### src/rtl/pipeline_hazard_ctrl.sv
// Hazard, forwarding and memory-wait controller for the 5-stage pipeline.
// Optional perf counters: define HAZARD_PERF_CNT_EN.
module pipeline_hazard_ctrl #(
  parameter int          MEM_TIMEOUT = 16,
  parameter logic [3:0]  REG_PC      = 4'd15
) (
  input  logic       CLK,
  input  logic       RESET,
  input  logic [3:0] RA1D,
  input  logic [3:0] RA2D,
  input  logic [3:0] RA1E,
  input  logic [3:0] RA2E,
  input  logic [3:0] WA3E,
  input  logic [3:0] WA3M,
  input  logic [3:0] WA3W,
  input  logic       RegWriteE,
  input  logic       RegWriteM,
  input  logic       RegWriteW,
  input  logic       MemtoRegE,
  input  logic       PCSrcD,
  input  logic       PCSrcE,
  input  logic       PCSrcM,
  input  logic       PCSrcW,
  input  logic       BranchTakenE,
  input  logic       MemReqM,
  input  logic       MemReadyM,
  output logic [1:0] ForwardAE,
  output logic [1:0] ForwardBE,
  output logic       StallF,
  output logic       StallD,
  output logic       StallE,
  output logic       StallM,
  output logic       FlushD,
  output logic       FlushE,
  output logic       FlushW,
`ifdef HAZARD_PERF_CNT_EN
  output logic       MemErr,
  output logic [31:0] StallCycles,
  output logic [31:0] FlushCount
`else
  output logic       MemErr
`endif
);

  localparam int CW = $clog2(MEM_TIMEOUT + 1);

  typedef enum logic [1:0] {
    M_IDLE,
    M_WAIT,
    M_ERR
  } mstate_e;

  mstate_e       state_q, state_d;
  logic [CW-1:0] wait_cnt_q, wait_cnt_d;
  logic          mem_stall;
  logic          ld_stall;
  logic          pc_wr_pend;

  function automatic logic [1:0] fwd_sel(input logic [3:0] ra);
    logic [1:0] sel;
    sel = 2'b00;
    if (ra != REG_PC) begin
      if (RegWriteM && ra == WA3M)      sel = 2'b10;
      else if (RegWriteW && ra == WA3W) sel = 2'b01;
    end
    return sel;
  endfunction

  // Load-use and in-flight PC-write hazard detection
  always_comb begin
    ld_stall   = MemtoRegE & RegWriteE &
                 (((RA1D == WA3E) & (RA1D != REG_PC)) |
                  ((RA2D == WA3E) & (RA2D != REG_PC)));
    pc_wr_pend = PCSrcD | PCSrcE | PCSrcM;
  end

  // Memory handshake FSM: next state, wait counter and freeze request
  always_comb begin
    state_d    = state_q;
    wait_cnt_d = wait_cnt_q;
    mem_stall  = 1'b0;
    case (state_q)
      M_IDLE: begin
        mem_stall = MemReqM & ~MemReadyM;
        if (mem_stall) begin
          state_d    = M_WAIT;
          wait_cnt_d = CW'(1);
        end
      end
      M_WAIT: begin
        mem_stall = ~MemReadyM;
        if (MemReadyM) begin
          state_d    = M_IDLE;
          wait_cnt_d = '0;
        end else if (wait_cnt_q == CW'(MEM_TIMEOUT - 1)) begin
          state_d = M_ERR;
        end else begin
          wait_cnt_d = wait_cnt_q + CW'(1);
        end
      end
      M_ERR: begin
        mem_stall = 1'b0;
      end
      default: begin
        state_d    = M_IDLE;
        wait_cnt_d = '0;
      end
    endcase
  end

  // FSM state and wait counter registers, synchronous reset
  always_ff @(posedge CLK) begin
    if (!RESET) begin
      state_q    <= M_IDLE;
      wait_cnt_q <= '0;
    end else begin
      state_q    <= state_d;
      wait_cnt_q <= wait_cnt_d;
    end
  end

  // Pipeline control outputs; memory freeze overrides, reset forces bubbles
  always_comb begin
    ForwardAE = 2'b00;
    ForwardBE = 2'b00;
    StallF    = 1'b0;
    StallD    = 1'b0;
    StallE    = 1'b0;
    StallM    = 1'b0;
    FlushD    = 1'b1;
    FlushE    = 1'b1;
    FlushW    = 1'b1;
    if (RESET) begin
      ForwardAE = fwd_sel(RA1E);
      ForwardBE = fwd_sel(RA2E);
      if (mem_stall) begin
        StallF = 1'b1;
        StallD = 1'b1;
        StallE = 1'b1;
        StallM = 1'b1;
        FlushD = 1'b0;
        FlushE = 1'b0;
        FlushW = 1'b1;
      end else begin
        StallF = ld_stall | pc_wr_pend;
        StallD = ld_stall;
        FlushD = pc_wr_pend | PCSrcW | BranchTakenE;
        FlushE = ld_stall | BranchTakenE;
        FlushW = 1'b0;
      end
    end
  end

  assign MemErr = (state_q == M_ERR);

`ifdef HAZARD_PERF_CNT_EN
  logic [31:0] stall_cycles_q, stall_cycles_d;
  logic [31:0] flush_count_q, flush_count_d;

  // Saturating counters of fetch-stall cycles and branch-induced E flushes
  always_comb begin
    stall_cycles_d = stall_cycles_q;
    flush_count_d  = flush_count_q;
    if (StallF && stall_cycles_q != 32'hFFFF_FFFF)
      stall_cycles_d = stall_cycles_q + 32'd1;
    if (RESET && !mem_stall && BranchTakenE &&
        flush_count_q != 32'hFFFF_FFFF)
      flush_count_d = flush_count_q + 32'd1;
  end

  // Perf counter registers
  always_ff @(posedge CLK) begin
    if (!RESET) begin
      stall_cycles_q <= '0;
      flush_count_q  <= '0;
    end else begin
      stall_cycles_q <= stall_cycles_d;
      flush_count_q  <= flush_count_d;
    end
  end

  assign StallCycles = stall_cycles_q;
  assign FlushCount  = flush_count_q;
`endif

endmodule
### config.mk
export PLATFORM = ihp-sg13g2
export DESIGN_NAME = pipeline_hazard_ctrl
export DESIGN_NICKNAME = d
export VERILOG_FILES = /design/src/rtl/pipeline_hazard_ctrl.sv
export SDC_FILE = /design/constraint.sdc
export NUM_CORES = 1
export LEC_CHECK = 0
export ABC_CLOCK_PERIOD_IN_PS = 1920
export BUFFER_PORTS_ARGS = -buffer_cell sg13g2_buf_2
export CAP_MARGIN = 10
export CORE_AREA = 25 25 88 91
export CTS_CLUSTER_SIZE = 8
export DETAILED_ROUTE_END_ITERATION = 8
export DIE_AREA = 0 0 113 116
export GPL_TIMING_DRIVEN = 0
export PLACE_DENSITY = 0.68
export SLEW_MARGIN = 20
export SYNTH_ARGS = -nofsm -noshare
export SYNTH_HDL_FRONTEND = slang
export SYNTH_SLANG_ARGS = --single-unit
### constraint.sdc
create_clock -name CLK -period 1.92 [get_ports CLK]
set_input_delay 0.288 -clock CLK [delete_from_list [all_inputs] [get_ports CLK]]
set_output_delay 0.288 -clock CLK [all_outputs]
set_load 0.02 [all_outputs]
Yosys cells after proc, flatten, opt, wreduce, memory -nomap -nowiden
Cells that the tools add are included.
{"block": "op_classes", "addsub": 1, "bitwise": 14, "reduce_logical": 7, "n_eq_ne": 16, "n_mux": 28}
{"op": "$eq A4 B4 Y1", "count": 6}
{"op": "$mux W2", "count": 9}
{"op": "$ne A4 B4 Y1 const B", "count": 4}
{"op": "$mux W5", "count": 3}
{"op": "$pmux W5 S3", "count": 1}
{"op": "$mux W1", "count": 13}
{"op": "$or A1 B1 Y1", "count": 7}
{"op": "$ne A3 B3 Y1 const B", "count": 2}
{"op": "$pmux W2 S3", "count": 1}
{"op": "$reduce_and A3 Y1", "count": 2}
{"op": "$add A5 B1 Y5 const B", "count": 1}
{"op": "$and A1 B1 Y1", "count": 5}
{"op": "$eq A5 B4 Y1 const B", "count": 1}
{"op": "$logic_and A1 B1 Y1", "count": 4}
{"op": "$eq A2 B1 Y1 const B", "count": 1}
{"op": "$eq A2 B2 Y1 const B", "count": 1}
{"op": "$logic_not A2 Y1", "count": 1}
{"op": "$ne A2 B2 Y1 const B", "count": 1}
{"op": "$not A1 Y1", "count": 2}
{"op": "$pmux W1 S2", "count": 1}
{"block": "word_totals", "register_bits": 7, "word_cells": 68, "in_bits": 41}

Depth between registers and ports, before layout
Gate-level depths: netlist (run 1).
{"block": "logic_depth", "ltp_word": 7, "depth_mapped": 5}

Least setup slack after synthesis (run 1)
OpenSTA, ideal clock, no wires.
{"block": "synth_timing", "path_kind": "in2out", "startpoint": "in MemReadyM", "endpoint": "out StallM", "path_slack_ns": 0.786, "n_path_buf": 1, "cell_stages": 4, "t_required_ns": 1.632, "arrival_time_ns": 0.846, "cell_sequence": "nor2_2 nand2b_1 nor2_1 buf_1"}
{"block": "synth_via", "elab_chain_cells": 5}
{"item": "start, declared", "line_no": "26", "text": "input logic MemReadyM,"}
{"item": "$not A1 Y1 *", "line_no": "84, 91"}
{"item": "$and A1 B1 Y1", "line_no": "84", "text": "mem_stall = MemReqM & ~MemReadyM;"}
{"item": "$pmux W1 S2 *", "line_no": "82", "text": "case (state_q)"}
{"item": "$mux W1 * (2 in series)"}
{"item": "end, declared", "line_no": "32", "text": "output logic StallM,"}
Every way passes the cells marked *; elsewhere a longest branch is shown, timed or not.

Worst setup path in the final report (run 1)
{"block": "layout_timing", "startpoint": "in RA1E[3]", "endpoint": "out ForwardAE[1]"}
{"block": "layout_via", "elab_chain_cells": 5, "word_cells_on_any_way": 6}
{"item": "start, declared", "line_no": "11", "text": "input logic [3:0] RA1E,"}
{"item": "$eq A4 B4 Y1", "line_no": "63", "text": "if (RegWriteM && ra == WA3M) sel = 2'b10;"}
{"item": "$logic_and A1 B1 Y1", "line_no": "63"}
{"item": "$mux W2", "line_no": "63"}
{"item": "$mux W2 *", "line_no": "62", "text": "if (ra != REG_PC) begin"}
{"item": "$mux W2 *", "line_no": "133", "text": "if (RESET) begin"}
{"item": "end, declared", "line_no": "27", "text": "output logic [1:0] ForwardAE,"}
Marked as above.

==> results of run 1 <==
state kept, by name (all words and copies together) (netlist names):
signal and flops:
state_q 2, wait_cnt_q 5
placed cells by master (no fill, tap or decap), types with 6 or more instances in the layout:
cell	count
buf_2	55
xor2_1	13
nand2_1	10
a21oi_1	9
inv_1	8
o21ai_1	7
nand4_1	7
dfrbpq_1	7
tiehi	7
nand2b_1	6
xnor2_1	6
metrics by stage:
step / total power (µW) / utilization / std cells / area [µm²] / worst slack (ps)
CTS: 380 / 0.490 / 175 / 1970 / 613
finish: 378 / 0.490 / 175 / 1970 / 613
global placement: 309 / 0.480 / 170 / 1930 / 636
floorplan: 257 / - / 118 / 1450 / 786
detailed placement: 313 / 0.482 / 171 / 1930 / 620
global route: 402 / 0.490 / 175 / 1970 / 506
routing by layer:
metal / part of all wire / track usage / up-vias
Metal1: - / - / 518
Metal3: 0.43 / 0.0767 / 26
Metal2: 0.54 / 0.116 / 424
Metal4: 0.030 / 0.00457 / 0
Metal5: 0 / 0 / -
cell type report:
type | instances | area [µm²] | area share
plain buffers | 2 | 14.5 | 0.00739
clock buffers | 3 | 27.2 | 0.0139
clock inverters | 1 | 5.44 | 0.00277
inverters | 7 | 38.1 | 0.0194
multi-input cells | 95 | 1010 | 0.512
flip-flops and latches | 7 | 343 | 0.175
tie cells | 7 | 50.8 | 0.0259
repair buffers | 53 | 479 | 0.244
report_power, final:
| part | internal, µW | switching, µW |
|---|---|---|
| clock | 32.4 | 33.9 |
| combinational | 53.1 | 54.1 |
| sequential | 200 | 3.99 |
| total | 286 | 92.1 |
critical path, cell delays in order:
cell and delay, ps:
buf_2 80, nand2b_1 80, nand4_1 110, nor4_1 180
and3_1 170, buf_2 100
worst max path at each step:
stage               startpoint            to  slack (ps)
floorplan            MemReadyM        StallM         790
global placement       WA3E[1]        StallD         640
detailed placement     RA1E[3]  ForwardAE[1]         620
CTS                    RA1E[3]  ForwardAE[1]         610
global route        state_q[0]        StallM         510
finish                 RA1E[3]  ForwardAE[1]         610
cells by family (layout without fill, tap and decap cells):
logic type      Yosys count  in the layout  share of synthesized area
other cells               1              7                    0.00515
compound gates           20             20                      0.140
flops                     7              7                      0.243
simple gates             56             56                      0.378
buf+inv                   9             66                     0.0373
xor+xnor                 19             19                      0.196
==> flow_summary.yaml, run 1 <==
run_status:
  outcome: "complete, no violations"
drt:
  vias_per_cell: 5.53
  metal4_length_um: 134
  vias: 968
  routed_wl_mm: 4.46
  ant_nets: 0
  drt-initial-drc-count: 85
  drc: 0
  avgRoutedWirePerCell_um: 25.5
  wirelength_metal2_mm: 2.39
  drtPass1Iterations: 4
  routed-wl-metal3_mm: 1.93
setup_path:
  rr_worst_depth: 4
  start_kind: "input pin"
  crit_fanout: 4
  end_kind: "output pin"
  arrival_ps: 1020
  r2r_start: "wait_cnt_q[0]"
  crit_type: "input pin to output pin"
  required_ps: 1630
  regToRegSetupSlack_ps: 790
  r2r-end: "wait_cnt_q[1]"
sta:
  fmax_mhz: 765
  fin_hold_ws_ps: 321
  hold_viol: 0
  drv_slew: 0
  rsz0062_at_grt: "false"
  fin_crit_ps: 1310
  setup_viol: 0
  drv_fanout: 0
  setup_tns_ps: 0
  slew_headroom: 0.924
  skew_ps: 4.14
  fin_crit_sh: 0.681
  tightest_slew_ps: 192
min_path:
  hold_end: "wait_cnt_q[4]"
  hold-path-cell-count: 2
  hold_path.class: "register to register"
  hp-start: "wait_cnt_q[4]"
clock_network:
  htree_num_levels: 1
  ctsLongestPathBuffers: 2
  cts_sinks: 7
  cts_root_buffer: "buf_2"
  cts_buffers: 3
  cts_hold_buf: 0
  post_cts_resized: 0
  cts.clk_slew.worst_paths_ps: 50
  tritoncts: "done"
  clk_latency_ps: 150
  cts_setup_buffers: 0
floorplanning:
  row_count: 17
  core_um2: 4010
  ios: 53
  die-area_um2: 13100
  die_h_um: 116
  tap_cells: 0
  die_w_um: 113
  start_util: 0.352
logic_synthesis:
  yosys.area.top_type: "dfrbpq_1"
  yosysTopAreaCellShare: 0.243
  syn_area_per_cell_um2: 12.6
  synthTopCellsByArea: "dfrbpq_1 24%, xor2_1 13%, xnor2_1 6.2%, a21oi_1 5.8%, nand4_1 5.4%"
  yosysUniqueCellTypes: 24
  yosysWarnings: 1
  synth_seq_cells: 7
  yosysMostFrequentCell: "xor2_1"
  ys_seq_area_frac: 0.243
  syn_inst: 112
  synthesis.area_um2: 1410
  synth_common_cells: "13 x xor2_1, 10 x nand2_1, 9 x a21oi_1"
  ys.flop_type: "dfrbpq_1"
place:
  port_buffers: 52
  gp_congestion: 0.569
  place_hpwl_mm: 3.92
final_layout:
  n_antenna_cell: 0
  fin_nets: 217
  n_fill_cell: 260
  drive_gt1_frac: 0.320
  area_growth_pct: 39.4
run:
  drv_cap: 0
global_routing:
  grt_max_degree: 9
  first_global_vias: 1048
  grt_usage: 0.0484
  grt_overflow: 0
  antenna_found_initial: 0
  grt_pass1_wl_mm: 6.96
pwr:
  p_per_area_nw_per_um2: 192
  vdd_drop_max_v: 0.00162
  leakage_uw: 0.135
No activity file was read; power rests on OpenSTA's default activity.
==> run 2: changes to the inputs <==
--- a/config.mk
+++ b/config.mk
@@ -5,7 +5,7 @@
 export SDC_FILE = /design/constraint.sdc
 export NUM_CORES = 1
 export LEC_CHECK = 0
-export ABC_CLOCK_PERIOD_IN_PS = 1920
+export ABC_CLOCK_PERIOD_IN_PS = 1200
 export BUFFER_PORTS_ARGS = -buffer_cell sg13g2_buf_2
 export CAP_MARGIN = 10
 export CORE_AREA = 25 25 88 91
@@ -13,7 +13,7 @@
 export DETAILED_ROUTE_END_ITERATION = 8
 export DIE_AREA = 0 0 113 116
 export GPL_TIMING_DRIVEN = 0
-export PLACE_DENSITY = 0.68
+export PLACE_DENSITY = 0.71
 export SLEW_MARGIN = 20
 export SYNTH_ARGS = -nofsm -noshare
 export SYNTH_HDL_FRONTEND = slang
==> constraint.sdc (replaced) <==
create_clock -name CLK -period 1.2 [get_ports CLK]
set_input_delay 0.18 -clock CLK [delete_from_list [all_inputs] [get_ports CLK]]
set_output_delay 0.18 -clock CLK [all_outputs]
set_load 0.02 [all_outputs]
==> run 2 against run 1 <==
Compared with the run above:
- global-route usage fell by 0.22 points
- sequential cell count did not move
- hold slack got worse by 45 ps
- via count rose by 3.1%
- combinational power rose by 61%
- clock power rose by 58%
- clock skew rose by 0.87 ps
- clock-buffer cell count did not move
==> flow_summary.yaml, run 2 (synthesized netlist as in run 1, its figures left out) <==
drt:
  vias: 998
  drtPass1Iterations: 4
  drt-initial-drc-count: 74
  routed_wl_mm: 4.43
  ant_nets: 0
  drc: 0
  avgRoutedWirePerCell_um: 25.3
  vias_per_cell: 5.70
sta:
  slew_headroom: 0.922
  fmax_mhz: 912
  skew_ps: 5.02
  setup_tns_ps: 0
  drv_fanout: 0
  drv_slew: 0
  setup_viol: 0
  fin_crit_ps: 1100
  rsz0062_at_grt: "false"
  hold_viol: 0
  fin_crit_sh: 0.914
  tightest_slew_ps: 197
global_routing:
  antenna_found_initial: 0
  grt_pass1_wl_mm: 6.58
  grt_max_degree: 9
  grt_overflow: 0
  grt_usage: 0.0462
  first_global_vias: 1011
floorplanning:
  row_count: 17
  tap_cells: 0
  die-area_um2: 13100
  die_h_um: 116
  die_w_um: 113
  ios: 53
  start_util: 0.352
  core_um2: 4010
clock_network:
  post_cts_resized: 0
  tritoncts: "done"
  clk_latency_ps: 150
  cts_sinks: 7
  cts_root_buffer: "buf_2"
  ctsLongestPathBuffers: 2
  cts_setup_buffers: 0
  cts.clk_slew.worst_paths_ps: 40
  cts_hold_buf: 0
  htree_num_levels: 1
  cts_buffers: 3
setup_path:
  worstSetupEndpoint: "StallF"
  arrival_ps: 920
  crit_type: "register to output pin"
  crit_fanout: 6
  r2r-end: "wait_cnt_q[2]"
  required_ps: 1020
  crit_start: "state_q[1]"
  path_delay_family: "simple AND/OR/NAND/NOR gates"
  rr_worst_depth: 4
  regToRegSetupSlack_ps: 130
  cp_cell_sequence: "nor2_2, nor2b_1, nor3_1, a21oi_1, buf_2"
  worst-path-stages: 5
  slowest_stage: "dfrbpq_1"
  r2r_start: "wait_cnt_q[0]"
  start_kind: "register"
  end_kind: "output pin"
  cp_num_buf_inv: 1
  slowest_delay_ps: 200
final_layout:
  final_cell_mix: "55 x buf_2, 13 x xor2_1, 10 x nand2_1, 9 x a21oi_1, 8 x inv_1"
  area_growth_pct: 39.8
  layout_commonest_cell: "buf_2"
  top_register: "wait_cnt_q"
  top_regs: "wait_cnt_q: 5 flops, state_q: 2 flops"
  n_antenna_cell: 0
  largest_register_ff_count: 5
  finalInstanceArea_um2: 1970
  drive_gt1_frac: 0.331
  fin_nets: 217
place:
  place_hpwl_mm: 3.92
  gp_congestion: 0.561
  dpl_cell_area_um2: 1930
  port_buffers: 52
run_status:
  outcome: "complete, no violations"
run:
  drv_cap: 0
pwr:
  leakage_uw: 0.136
  vdd_drop_max_v: 0.00253
  p_per_area_nw_per_um2: 307
min_path:
  hold_path.class: "input pin to register"
  hp-start: "RESET"
[run 2: cell count changes in the layout (fill, tap and decap cells not counted)]
cell	before	now
nor2_1	5	4
dfrbpq_1	7	6
dfrbpq_2	0	1
nor2_2	1	2
[run 2: final cells by class]
type / instances / area [µm²]
fillers: 255 / 2040
repair buffers: 53 / 479
plain buffers: 2 / 14.5
inverters: 7 / 38.1
multi-input cells: 95 / 1010
clock buffers: 3 / 27.2
flip-flops and latches: 7 / 345
tie cells: 7 / 50.8
clock inverters: 1 / 5.44
[run 2: per-layer routing]
metal   track usage  wire [µm]  vias to the layer above
Metal1            -          -                      517
Metal3       0.0697       1890                       30
Metal5            0          0                        -
Metal4      0.00316        160                        0
Metal2        0.117       2390                      451
[run 2: worst min path at each step]
stage	slack [ps]	cells after the start	end
floorplan	280	2	wait_cnt_q[3]
finish	280	3	wait_cnt_q[0]
global route	290	3	wait_cnt_q[0]
CTS	270	3	wait_cnt_q[0]
global placement	300	2	wait_cnt_q[3]
detailed placement	310	2	wait_cnt_q[4]
[run 2: worst min-delay path, delay by kind of cell]
family | cells | cell delay (ps)
AO/OA/AOI/OAI | 1 | 60
buffers and inverters | 1 | 100
AND/OR/NAND/NOR | 1 | 50
[run 2: power by group]
| part | total, µW | switching (µW) | internal [µW] |
|---|---|---|---|
| clock | 105 | 53.6 | 51.8 |
| combinational | 172 | 87.2 | 85.2 |
| sequential | 328 | 5.99 | 322 |
[run 2: stage by stage]
step	std cells	hold WS, ps	util	setup slack (ps)	power [µW]
floorplan	118	278	-	244	411
global route	175	287	0.491	18.9	641
global placement	170	298	0.480	123	494
finish	175	276	0.491	103	606
CTS	175	274	0.490	58.9	609
detailed placement	171	308	0.482	91.0	501
==> run 3: changes to the inputs <==
--- a/config.mk
+++ b/config.mk
@@ -5,15 +5,14 @@
 export SDC_FILE = /design/constraint.sdc
 export NUM_CORES = 1
 export LEC_CHECK = 0
-export ABC_CLOCK_PERIOD_IN_PS = 1200
+export ABC_CLOCK_PERIOD_IN_PS = 1300
 export BUFFER_PORTS_ARGS = -buffer_cell sg13g2_buf_2
 export CAP_MARGIN = 10
 export CORE_AREA = 25 25 88 91
 export CTS_CLUSTER_SIZE = 8
 export DETAILED_ROUTE_END_ITERATION = 8
 export DIE_AREA = 0 0 113 116
-export GPL_TIMING_DRIVEN = 0
-export PLACE_DENSITY = 0.71
+export PLACE_DENSITY = 0.68
 export SLEW_MARGIN = 20
 export SYNTH_ARGS = -nofsm -noshare
 export SYNTH_HDL_FRONTEND = slang
==> constraint.sdc (replaced) <==
create_clock -name CLK -period 1.3 [get_ports CLK]
set_input_delay 0.195 -clock CLK [delete_from_list [all_inputs] [get_ports CLK]]
set_output_delay 0.195 -clock CLK [all_outputs]
set_load 0.02 [all_outputs]
==> run 3 against run 2 <==
Compared with the run above:
- hold slack better by 16 ps
- critical path type is now input pin to output pin
- clock power shrank 8%
- global-route usage shrank 0.055 points
- first-iteration DRC count down 22%
- cell count fell by 1.1%
- final area fell by 0.83%
- utilization decreased by 0.41 points
- sequential share of layout area is 0.053 points higher
- sequential power is 7.9% lower
- critical endpoint is now ForwardAE[1]
- non-clock buffer count down 2
==> flow_summary.yaml, run 3 (synthesized netlist as in run 1, its figures left out) <==
final_layout:
  area_growth_pct: 38.6
  top_regs: "wait_cnt_q: 5 flops, state_q: 2 flops"
  stdcell_count: 173
  largest_register_ff_count: 5
  final_util: 0.487
  layout_commonest_cell: "buf_2"
  final_cell_mix: "55 x buf_2, 13 x xor2_1, 10 x nand2_1, 9 x a21oi_1, 8 x inv_1"
  n_antenna_cell: 0
  finalInstanceArea_um2: 1950
  drive_gt1_frac: 0.329
  seq_area_um2: 343
  fin_nets: 215
  n_fill_cell: 260
  multiInputGateArea_um2: 1010
  top_register: "wait_cnt_q"
sta:
  tightest_slew_ps: 214
  fin_crit_sh: 0.874
  setup_tns_ps: 0
  setup_viol: 0
  fin_crit_ps: 1140
  worst_slack_ps: 163
  rsz0062_at_grt: "false"
  skew_ps: 4.09
  drv_slew: 0
  hold_viol: 0
  fmax_mhz: 880
  slew_headroom: 0.915
  drv_fanout: 0
clock_network:
  tritoncts: "done"
  cts.clk_slew.worst_paths_ps: 50
  htree_num_levels: 1
  clk_latency_ps: 150
  cts_buffers: 3
  cts_root_buffer: "buf_2"
  ctsLongestPathBuffers: 2
  cts_sinks: 7
setup_path:
  slowest_delay_ps: 200
  required_ps: 1110
  crit_type: "input pin to output pin"
  r2r_start: "wait_cnt_q[0]"
  end_kind: "output pin"
  r2r-end: "wait_cnt_q[2]"
  arrival_ps: 940
  cp_common_cell: "buf_2"
  rr_worst_depth: 4
  start_kind: "input pin"
  slowest_stage: "nor4_1"
  regToRegSetupSlack_ps: 180
  cp_cell_sequence: "buf_2, nand2b_1, nand4_1, nor4_1, and3_1, buf_2"
  crit_fanout: 4
drt:
  routed.top_layer: "Metal4"
  ant_nets: 0
  vias: 969
  drtPass1Iterations: 4
  avgRoutedWirePerCell_um: 24.7
  metal4_length_um: 105
  routed_wl_mm: 4.28
  routed-wl-metal3_mm: 1.98
  drt-initial-drc-count: 58
  drc: 0
  vias_per_cell: 5.60
  wirelength_metal2_mm: 2.20
min_path:
  hold_end: "wait_cnt_q[0]"
  hold-path-cell-count: 3
  hold_path.class: "input pin to register"
  hp-start: "RESET"
pwr:
  leakage_uw: 0.135
  p_per_area_nw_per_um2: 284
  vdd_drop_max_v: 0.00167
floorplanning:
  start_util: 0.352
  core_um2: 4010
  row_count: 17
  ios: 53
  tap_cells: 0
  die_h_um: 116
  die_w_um: 113
  die-area_um2: 13100
global_routing:
  grt_usage: 0.0456
  grt_overflow: 0
  first_global_vias: 1048
  grt_max_degree: 9
  antenna_found_initial: 0
  grt_pass1_wl_mm: 6.66
place:
  dpl_cell_area_um2: 1920
  place_ws_ps: 173
  place_hpwl_mm: 3.77
  gp_congestion: 0.563
  dp.cells: 169
  port_buffers: 52
run:
  drv_cap: 0
run_status:
  outcome: "complete, no violations"
-- run 3: what timing repair did --
action,4_1_cts,5_1_grt
gates resized for setup,0,1
endpoints found under the setup margin,0,1
setup buffers,0,0
hold buffers,0,0
-- run 3: metrics by stage --
stage	hold slack, ps	power (µW)
global route	321	588
finish	292	556
CTS	297	558
global placement	304	456
detailed placement	302	461
floorplan	278	379
-- run 3: critical path: cells and delay by family --
| family | cells | cell delay, ps |
|---|---|---|
| buffers and inverters | 2 | 180 |
| and+or+nand+nor | 4 | 570 |
-- run 3: worst max path at each step --
stage | slack (ps) | to | startpoint | cells after the start
final | 160 | ForwardAE[1] | RA1E[1] | 6
after global routing | 60 | FlushE | state_q[0] | 5
after floorplan | 340 | StallM | state_q[0] | 4
after global placement | 220 | StallD | WA3E[1] | 6
after detailed placement | 170 | StallD | WA3E[1] | 6
after CTS | 120 | FlushE | state_q[0] | 5
-- run 3: cell type report --
| cell class | instances | area share |
|---|---|---|
| clock buffer | 3 | 0.0139 |
| tie | 7 | 0.0260 |
| sequential | 7 | 0.175 |
| clock inverter | 1 | 0.00279 |
| inverter | 7 | 0.0195 |
| timing repair buffer | 53 | 0.245 |
| multi-input combinational | 95 | 0.517 |
-- run 3: routing by layer --
metal   global-route usage  vias up
Metal4                   0        0
Metal5                   0        -
Metal1                   -      513
Metal2               0.107      429
Metal3              0.0784       27
-- run 3: power breakdown --
part           switching (µW)  total, µW  internal, µW
clock network            48.3       96.2          47.8
registers                5.58        302           296
logic                    79.9        158          78.0
